$ cat config.mk
export PLATFORM = ihp-sg13g2
export DESIGN_NAME = stitch_sched
export DESIGN_NICKNAME = d
export VERILOG_FILES = /design/src/rtl/stitch_sched.sv
export SDC_FILE = /design/constraint.sdc
export NUM_CORES = 1
export LEC_CHECK = 0
export BUFFER_PORTS_ARGS = -buffer_cell sg13g2_buf_1
export CORE_ASPECT_RATIO = 0.5
export CORE_UTILIZATION = 55
export DETAILED_ROUTE_END_ITERATION = 8
export GPL_TIMING_DRIVEN = 1
export HOLD_SLACK_MARGIN = 0.03
export PLACE_DENSITY = 0.75
export SYNTH_ARGS = -nofsm -noshare
export SYNTH_HDL_FRONTEND = slang
export SYNTH_SLANG_ARGS = --single-unit
$ cat constraint.sdc
create_clock -name clk -period 7.3 [get_ports clk]
set_input_delay 1.825 -clock clk [delete_from_list [all_inputs] [get_ports clk]]
set_output_delay 1.825 -clock clk [all_outputs]
set_load 0.02 [all_outputs]
$ cat src/rtl/stitch_sched.sv
// stitch_sched: merges two camera byte streams into frame memory, splits a keypoint pair into row/col, then streams the blended frame
module stitch_sched #(
   parameter int N  = 450,
   parameter int M  = 450,
   parameter int CH = 3,
   parameter int AW = 21
) (
   input  logic          clk,
   input  logic          rst_n,
   input  logic          l_valid,
   output logic          l_ready,
   input  logic [7:0]    l_data,
   input  logic          r_valid,
   output logic          r_ready,
   input  logic [7:0]    r_data,
   input  logic          kp_valid,
   input  logic [31:0]   kp_left,
   input  logic [31:0]   kp_right,
   output logic          kp_err,
   output logic          mem_we,
   output logic [AW-1:0] mem_waddr,
   output logic [7:0]    mem_wdata,
   output logic          mem_re,
   output logic [AW-1:0] mem_raddr,
   input  logic [7:0]    mem_rdata,
   output logic          out_valid,
   input  logic          out_ready,
   output logic [7:0]    out_data,
   output logic          out_last
);
   typedef enum logic [2:0] {STORE, WAIT_KP, DIV, BLEND, DRAIN} state_t;
   localparam logic [AW-1:0] TOT      = AW'(CH * N * M);
   localparam logic [AW-1:0] ROW      = AW'(CH * M);
   localparam logic [AW-1:0] CHW      = AW'(CH);
   localparam logic [AW-1:0] LAST_ROW = AW'(N - 1);
   localparam logic [AW-1:0] ONE      = AW'(1);
   localparam logic [31:0]   NM       = 32'(N * M);
   localparam logic [31:0]   MW       = 32'(M);
   localparam logic          LEFT     = 1'b0;

   state_t        st;
   logic [AW-1:0] lcnt, rcnt, c1, wm1, off, o, q, rbase;
   logic [31:0]   a1, a2;
   logic          ptr, inflight, inflight_last;
   logic [7:0]    fd [4];
   logic          fl [4];
   logic [1:0]    wp, rp;
   logic [2:0]    cnt;
   logic          ldone, rdone, l_acc, r_acc, pop;

   assign ldone     = lcnt == TOT;
   assign rdone     = rcnt == TOT;
   assign l_ready   = rst_n && st == STORE && !ldone && (!r_valid || rdone || ptr == LEFT);
   assign r_ready   = rst_n && st == STORE && !rdone && (!l_valid || ldone || ptr != LEFT);
   assign l_acc     = l_valid && l_ready;
   assign r_acc     = r_valid && r_ready;
   assign mem_re    = st == BLEND && (4'(cnt) + 4'(inflight) < 4'd4);
   assign mem_raddr = rbase + q + (q < c1 ? '0 : off);
   assign out_valid = cnt != 3'd0;
   assign out_data  = fd[rp];
   assign out_last  = out_valid && fl[rp];
   assign pop       = out_valid && out_ready;

   always_ff @(posedge clk or negedge rst_n) begin
      if (!rst_n) begin
         st            <= STORE;
         lcnt          <= '0;
         rcnt          <= '0;
         ptr           <= LEFT;
         a1            <= '0;
         a2            <= '0;
         c1            <= '0;
         wm1           <= '0;
         off           <= '0;
         o             <= '0;
         q             <= '0;
         rbase         <= '0;
         kp_err        <= 1'b0;
         mem_we        <= 1'b0;
         mem_waddr     <= '0;
         mem_wdata     <= '0;
         inflight      <= 1'b0;
         inflight_last <= 1'b0;
         wp            <= '0;
         rp            <= '0;
         cnt           <= '0;
         for (int i = 0; i < 4; i++) begin
            fd[i] <= '0;
            fl[i] <= 1'b0;
         end
      end else begin
         mem_we <= l_acc || r_acc;
         if (l_acc || r_acc) begin
            mem_waddr <= l_acc ? lcnt : TOT + rcnt;
            mem_wdata <= l_acc ? l_data : r_data;
         end
         kp_err        <= st == WAIT_KP && kp_valid && (kp_left >= NM || kp_right >= NM);
         inflight      <= mem_re;
         inflight_last <= mem_re && o == LAST_ROW && q == wm1;
         if (inflight) begin
            fd[wp] <= mem_rdata;
            fl[wp] <= inflight_last;
            wp     <= wp + 2'd1;
         end
         if (pop)
            rp <= rp + 2'd1;
         cnt <= cnt + 3'(inflight) - 3'(pop);
         case (st)
            STORE: begin
               if (l_acc)
                  lcnt <= lcnt + ONE;
               if (r_acc)
                  rcnt <= rcnt + ONE;
               if (l_valid && !ldone && r_valid && !rdone)
                  ptr <= !ptr;
               if (ldone && rdone)
                  st <= WAIT_KP;
            end
            WAIT_KP: begin
               if (kp_valid && kp_left < NM && kp_right < NM) begin
                  a1 <= kp_left;
                  a2 <= kp_right;
                  st <= DIV;
               end
            end
            DIV: begin
               if (a1 >= MW)
                  a1 <= a1 - MW;
               if (a2 >= MW)
                  a2 <= a2 - MW;
               if (a1 < MW && a2 < MW) begin
                  c1    <= CHW * a1[AW-1:0];
                  wm1   <= CHW * a1[AW-1:0] + ROW - CHW * a2[AW-1:0] - ONE;
                  off   <= TOT + CHW * a2[AW-1:0] - CHW * a1[AW-1:0];
                  o     <= '0;
                  q     <= '0;
                  rbase <= '0;
                  st    <= BLEND;
               end
            end
            BLEND: begin
               if (mem_re) begin
                  q <= q == wm1 ? '0 : q + ONE;
                  if (q == wm1) begin
                     o     <= o + ONE;
                     rbase <= rbase + ROW;
                     if (o == LAST_ROW)
                        st <= DRAIN;
                  end
               end
            end
            DRAIN: begin
               if (pop && fl[rp]) begin
                  lcnt <= '0;
                  rcnt <= '0;
                  ptr  <= LEFT;
                  st   <= STORE;
               end
            end
            default: st <= STORE;
         endcase
      end
   end
endmodule

Word-level counts from Yosys, hierarchy flattened
Index checks and enable logic that the tools add are counted.

Register bits after elaboration: 312. Bits of input ports: 94. Output and inout port bits: 65. Word-level logic and storage cells: 182.

Add/subtract/negate cells: 20. Multiply operators: 2. Magnitude comparators: 13. Eq/ne operators: 20. Multiplexer cells: 47. Bitwise operators: 3. Reduce and logical (&&, ||, !) cells: 48.

Operators by type and width (count): 21-bit two-way mux (12); 21-bit case mux with 2 select lines (5); 32-bit two-way mux (4); 32-bit case mux with 2 select lines (2); 21-bit by 1-bit adder with 21-bit output (second input constant) (4); 32-bit by 18-bit >= comparator with 1-bit output (second input constant) (2); 32-bit by 9-bit >= comparator with 1-bit output (second input constant) (2); 32-bit by 18-bit less-than comparator with 1-bit output (second input constant) (2); 32-bit by 9-bit less-than comparator with 1-bit output (second input constant) (2); 32-bit by 9-bit subtractor with 32-bit output (second input constant) (2); 20-bit by 21-bit adder with 21-bit output (first input constant) (2); 21-bit by 11-bit adder with 21-bit output (second input constant) (2); 21-bit adder (2); 21-bit by 20-bit == test with 1-bit output (second input constant) (2); 2-bit by 21-bit multiplier with 21-bit output (first input constant) (2); 21-bit subtractor (2); 32-bit bitwise mux (1); 8-bit two-way mux (4); 1-bit logical AND (23); 21-bit == test (1); 21-bit by 9-bit == test with 1-bit output (second input constant) (1); 21-bit less-than comparator (1); 3-bit two-way mux (7); 21-bit by 1-bit subtractor with 21-bit output (second input constant) (1); 31 further kinds (65).

Depth between registers and ports, before layout
Depth in word-level cells: 7. Gate-level depth with buffers: 25. Depth with buffers taken out: 17.

Worst setup path before layout
OpenSTA, ideal clock, no wires.

Path type: reg-to-output. From: reg q[16]. To: out mem_raddr[16]. Arrival time: 2.837 ns. Required time: 5.475 ns. Path slack: 2.638 ns. Cell stages (with the launch flop): 25. Buffers on the path: 7. Cell sequence: dfrbpq_1 buf_8 nand2_1 a221oi_1 a221oi_1 a221oi_1 buf_2 and2_1 buf_2 nor4_1 or3_1 a221oi_1 or3_1 buf_1 nand3_1 buf_2 a221oi_1 a221oi_1 buf_4 or3_1 nand4_1 buf_4 nand2_1 a221oi_1 xnor2_1.

Cells in the longest elaborated chain, start to end: 3. Elaborated cells between the ends (all ways): 4. Those cells by class: add/sub (2); order compare (1); mux (1).

RTL lines: start, declared (RTL line 42) `logic [AW-1:0] lcnt, rcnt, c1, wm1, off, o, q, rbase;`; start signal, assigned (RTL line 143) `q <= q == wm1 ? '0 : q + ONE;`; 21-bit less-than comparator (RTL line 58) `assign mem_raddr = rbase + q + (q < c1 ? '0 : off);`; 21-bit two-way mux (RTL line 58); 21-bit adder (*) (RTL line 58); end, declared (RTL line 24) `output logic [AW-1:0] mem_raddr,`.

Mark *: on every way between the ends. The rest lies on a longest branch, timed or not.

Final worst setup path
Same ends and word-level chain as after synthesis.

==> impl_metrics.ini <==
[clock_network]
clock_latency_ps = 270
clock_tree.root_cell = sg13g2_buf_16
tritoncts = built
max-clock-path-buffers = 3
cts-htree-levels = 3
clock_sinks = 310
cts_hold_buffers = 0
postCtsSetupBuffers = 0
num_cts_buffers = 48
clk_transition_reported_paths_ps = 20
cts_resized = 0

[logic_synthesis]
post_synth.cell_area_avg_um2 = 14.4
netlist_area_um2 = 37800
synthDominantCellAreaShare_pct = 40.1
synth_top_cells_by_count = 310 x sg13g2_dfrbpq_1, 269 x sg13g2_o21ai_1, 268 x sg13g2_buf_1
synth_nets = 2719
yosysWarningCount = 1
synth_most_common_cell = sg13g2_dfrbpq_1
synth_sequential_area_ratio_pct = 40.1
synth_cell_types = 37
synth-seq-cells = 310
postSynthCellCount = 2625
synth_top_area_cell = sg13g2_dfrbpq_1
synth_top_flop_cell = sg13g2_dfrbpq_1
synthTopCellsByArea = sg13g2_dfrbpq_1 40%, sg13g2_xnor2_1 6.7%, sg13g2_o21ai_1 6.4%, sg13g2_buf_1 5.1%, sg13g2_nor2_1 4.6%

[setup_path]
r2r-start = q[14]
buffers_and_inverters_on_the_worst_path = 5
timing.critical_path.required_ps = 5480
critPathMaxStageDelay_ps = 430
critPathMaxFanout = 8
timing.reg2reg.setup_slack_ps = 3600
timing.critical_path.from = q[16]
cells_traversed_along_the_worst_timing_path = buf_1 -> nand2_1 -> a221oi_1 -> nand2_1 -> a221oi_1 -> nand2_1 -> nand3_1 -> buf_1 -> buf_1 -> o21ai_1 -> a221oi_1 -> or3_1 -> nand3_1 -> a21oi_2 -> a221oi_1 -> or3_1 -> nand4_1 -> buf_1 -> nand2_1 -> a221oi_1 -> xnor2_1 -> buf_1
timing.critical_path.from_type = flop
cp.arrival_ps = 4300
worst_r2r_endpoint = o[20]
critical_path.endpoint_type = output pin
path_class = flop to output pin
worstRegToRegCells = 18
critPathTopFamily = compound AO/OA/AOI/OAI gates
timing.critical_path.slowest_stage_cell = sg13g2_a221oi_1

[routing]
totalWireLength_um = 70500
drt_iter0_drc = 1016
avgRoutedWirePerCell_um = 26.0
routed_via_density = 6.50
vias = 17600
final_antenna_net_count = 0
detailedRoute.firstPassIterationCount = 5
drc = 0

[sta]
hold_viol_final = 0
final_critical_path_required_period_ps = 6120
setup_repair_after_global_routing_missed_its_margin = false
final.period_utilization_pct = 83.9
worst_slew_pin_slew_ps = 582
timing_max_transition_violations_final = 0
slew_headroom_pct = 76.8
drv_fanout = 0
final.setup.worst_slack_ps = 1180
fmax_mhz = 163
finClkSkew_ps = 7.91
tns_ps = 0
final-setup-viol-count = 0

[outcome]
status = finished clean

[pwr]
power.density_nw_per_um2 = 95.4
p_seq_share_pct = 59.5
netSwitchingPower_w = 0.000551
highest_ir_drop_seen_on_vdd_uv = 2960
sw_frac_of_total_pct = 14.4
power.share.combinational_pct = 1.5
power.total_w = 0.00382
intPower_w = 0.00327
clock_power_share_pct = 39.0
static-leakage-power_nw = 1910

[floorplanning]
rows = 48
n_tap_cell = 0
floorplan.initialDensity_pct = 56.3
die-height_um = 220
die-area_um2 = 89500
ios = 159
core_footprint_um2 = 67200
fp.dieW_um = 406

[global_route]
grt_overflow_total = 0
antenna_violations_before_repair = 0
largest_net_degree_at_the_start_of_global_routing = 9
total_grt_usage_pct = 10.1
grt_first_pass_wirelength_um = 112000
first_global_vias = 17600

[layout]
utilization_pct = 59.5
drive_gt1_share_pct = 2.58
layout.cells.non_filler = 2711
area_growth_syn_to_layout_pct = 5.76
num_antenna_cells = 0
fin_nets = 2805

[place]
placed_cells = 2661
gp_congestion = 0.533
post_placement_setup_slack_ps = 1490
place.detailed.hpwl_um = 55200
placement.io_buffers = 158

[hold_path]
hold_end = a1[31]
min_path_type = flop to flop
hp-start = a1[31]
min_path_cells = 2

[flow_run]
drv.max_cap_violation_count = 0
==> worst register-to-register path, stage delays in order, from the launching register on <==
cell and delay (ps):
sg13g2_dfrbpq_1 200, sg13g2_buf_1 190, sg13g2_xor2_1 120, sg13g2_nor4_1 290, sg13g2_nand4_1 180, sg13g2_nor4_1 360
sg13g2_and2_1 250, sg13g2_a21oi_1 60, sg13g2_nor2b_1 350, sg13g2_nand4_1 330, sg13g2_nor3_2 180, sg13g2_nand3_1 190
sg13g2_nor2_2 150, sg13g2_and4_1 200, sg13g2_and2_1 120, sg13g2_and2_1 130, sg13g2_nand3_1 110, sg13g2_xor2_1 120
sg13g2_nor2_1 50
==> routing by layer <==
metal / vias up / wire (um) / part of all wire [%] / track usage [%]
Metal1: 9175 / - / - / -
Metal3: 390 / 31000 / 44 / 16.0
Metal2: 8053 / 37300 / 53 / 25.2
Metal4: 4 / 2190 / 3.1 / 0.0191
Metal5: - / 28 / 0.040 / 0
==> state kept, by name (all words and copies together), names as in the netlist, 2 cells and up <==
| name | flops |
|---|---|
| rp | 2 |
| c1 | 21 |
| q | 21 |
| off | 20 |
| o | 21 |
| mem_wdata | 8 |
| wm1 | 21 |
| wp | 2 |
| rcnt | 21 |
| fl | 4 |
| a1 | 32 |
| a2 | 32 |
| fd | 32 |
| cnt | 3 |
| mem_waddr | 21 |
| rbase | 20 |
| st | 3 |
| lcnt | 21 |
==> layout make-up <==
type                    instances  area [um2]
clock buffers                  49        2220
clock inverters                 1        7.26
fillers                      3588       27200
inverters                     115         628
multi-input cells            1883       19400
flip-flops and latches        310       15200
repair buffers                353        2560
==> power groups by stage <==
stage          clock, W  combinational, W  sequential (W)
2_1_floorplan         0         0.0000106         0.00229
3_3_place_gp          0         0.0000573         0.00229
3_5_place_dp          0         0.0000583         0.00229
4_1_cts         0.00150         0.0000586         0.00227
5_1_grt         0.00156         0.0000643         0.00227
6_report        0.00149         0.0000580         0.00227
==> cell families after synthesis <==
family,synth area share [%]
simple gates,22.1
compound gates,15.0
buf+inv,8.56
flops,40.1
xor+xnor,10.7
mux,3.54
==> worst max-delay path by stage <==
stage                     to  cells after the start
2_1_floorplan  mem_raddr[16]                     24
3_3_place_gp   mem_raddr[16]                     22
3_5_place_dp   mem_raddr[16]                     22
4_1_cts        mem_raddr[16]                     22
5_1_grt        mem_raddr[16]                     22
6_report       mem_raddr[16]                     22
==> cell usage in the layout, fill, tap and decap left out, drive strengths merged, types with 12 or more instances in the layout <==
cell type / instances
a21o: 31
a21oi: 148
a221oi: 35
a22oi: 89
and2: 90
and3: 20
buf: 402
dfrbpq: 310
inv: 116
mux2: 55
nand2: 238
nand2b: 76
nand3: 78
nand3b: 12
nand4: 18
nor2: 243
nor2b: 45
nor3: 68
nor4: 39
o21ai: 269
or2: 18
xnor2: 174
xor2: 105
==> metrics by stage <==
stage	instance area, um2	hold WS, ps
after global placement	37800	264
after detailed placement	37800	266
after CTS	40000	276
final	40000	273
after floorplan	37800	253
after global routing	40000	293
No activity file was read; power rests on OpenSTA's default activity.
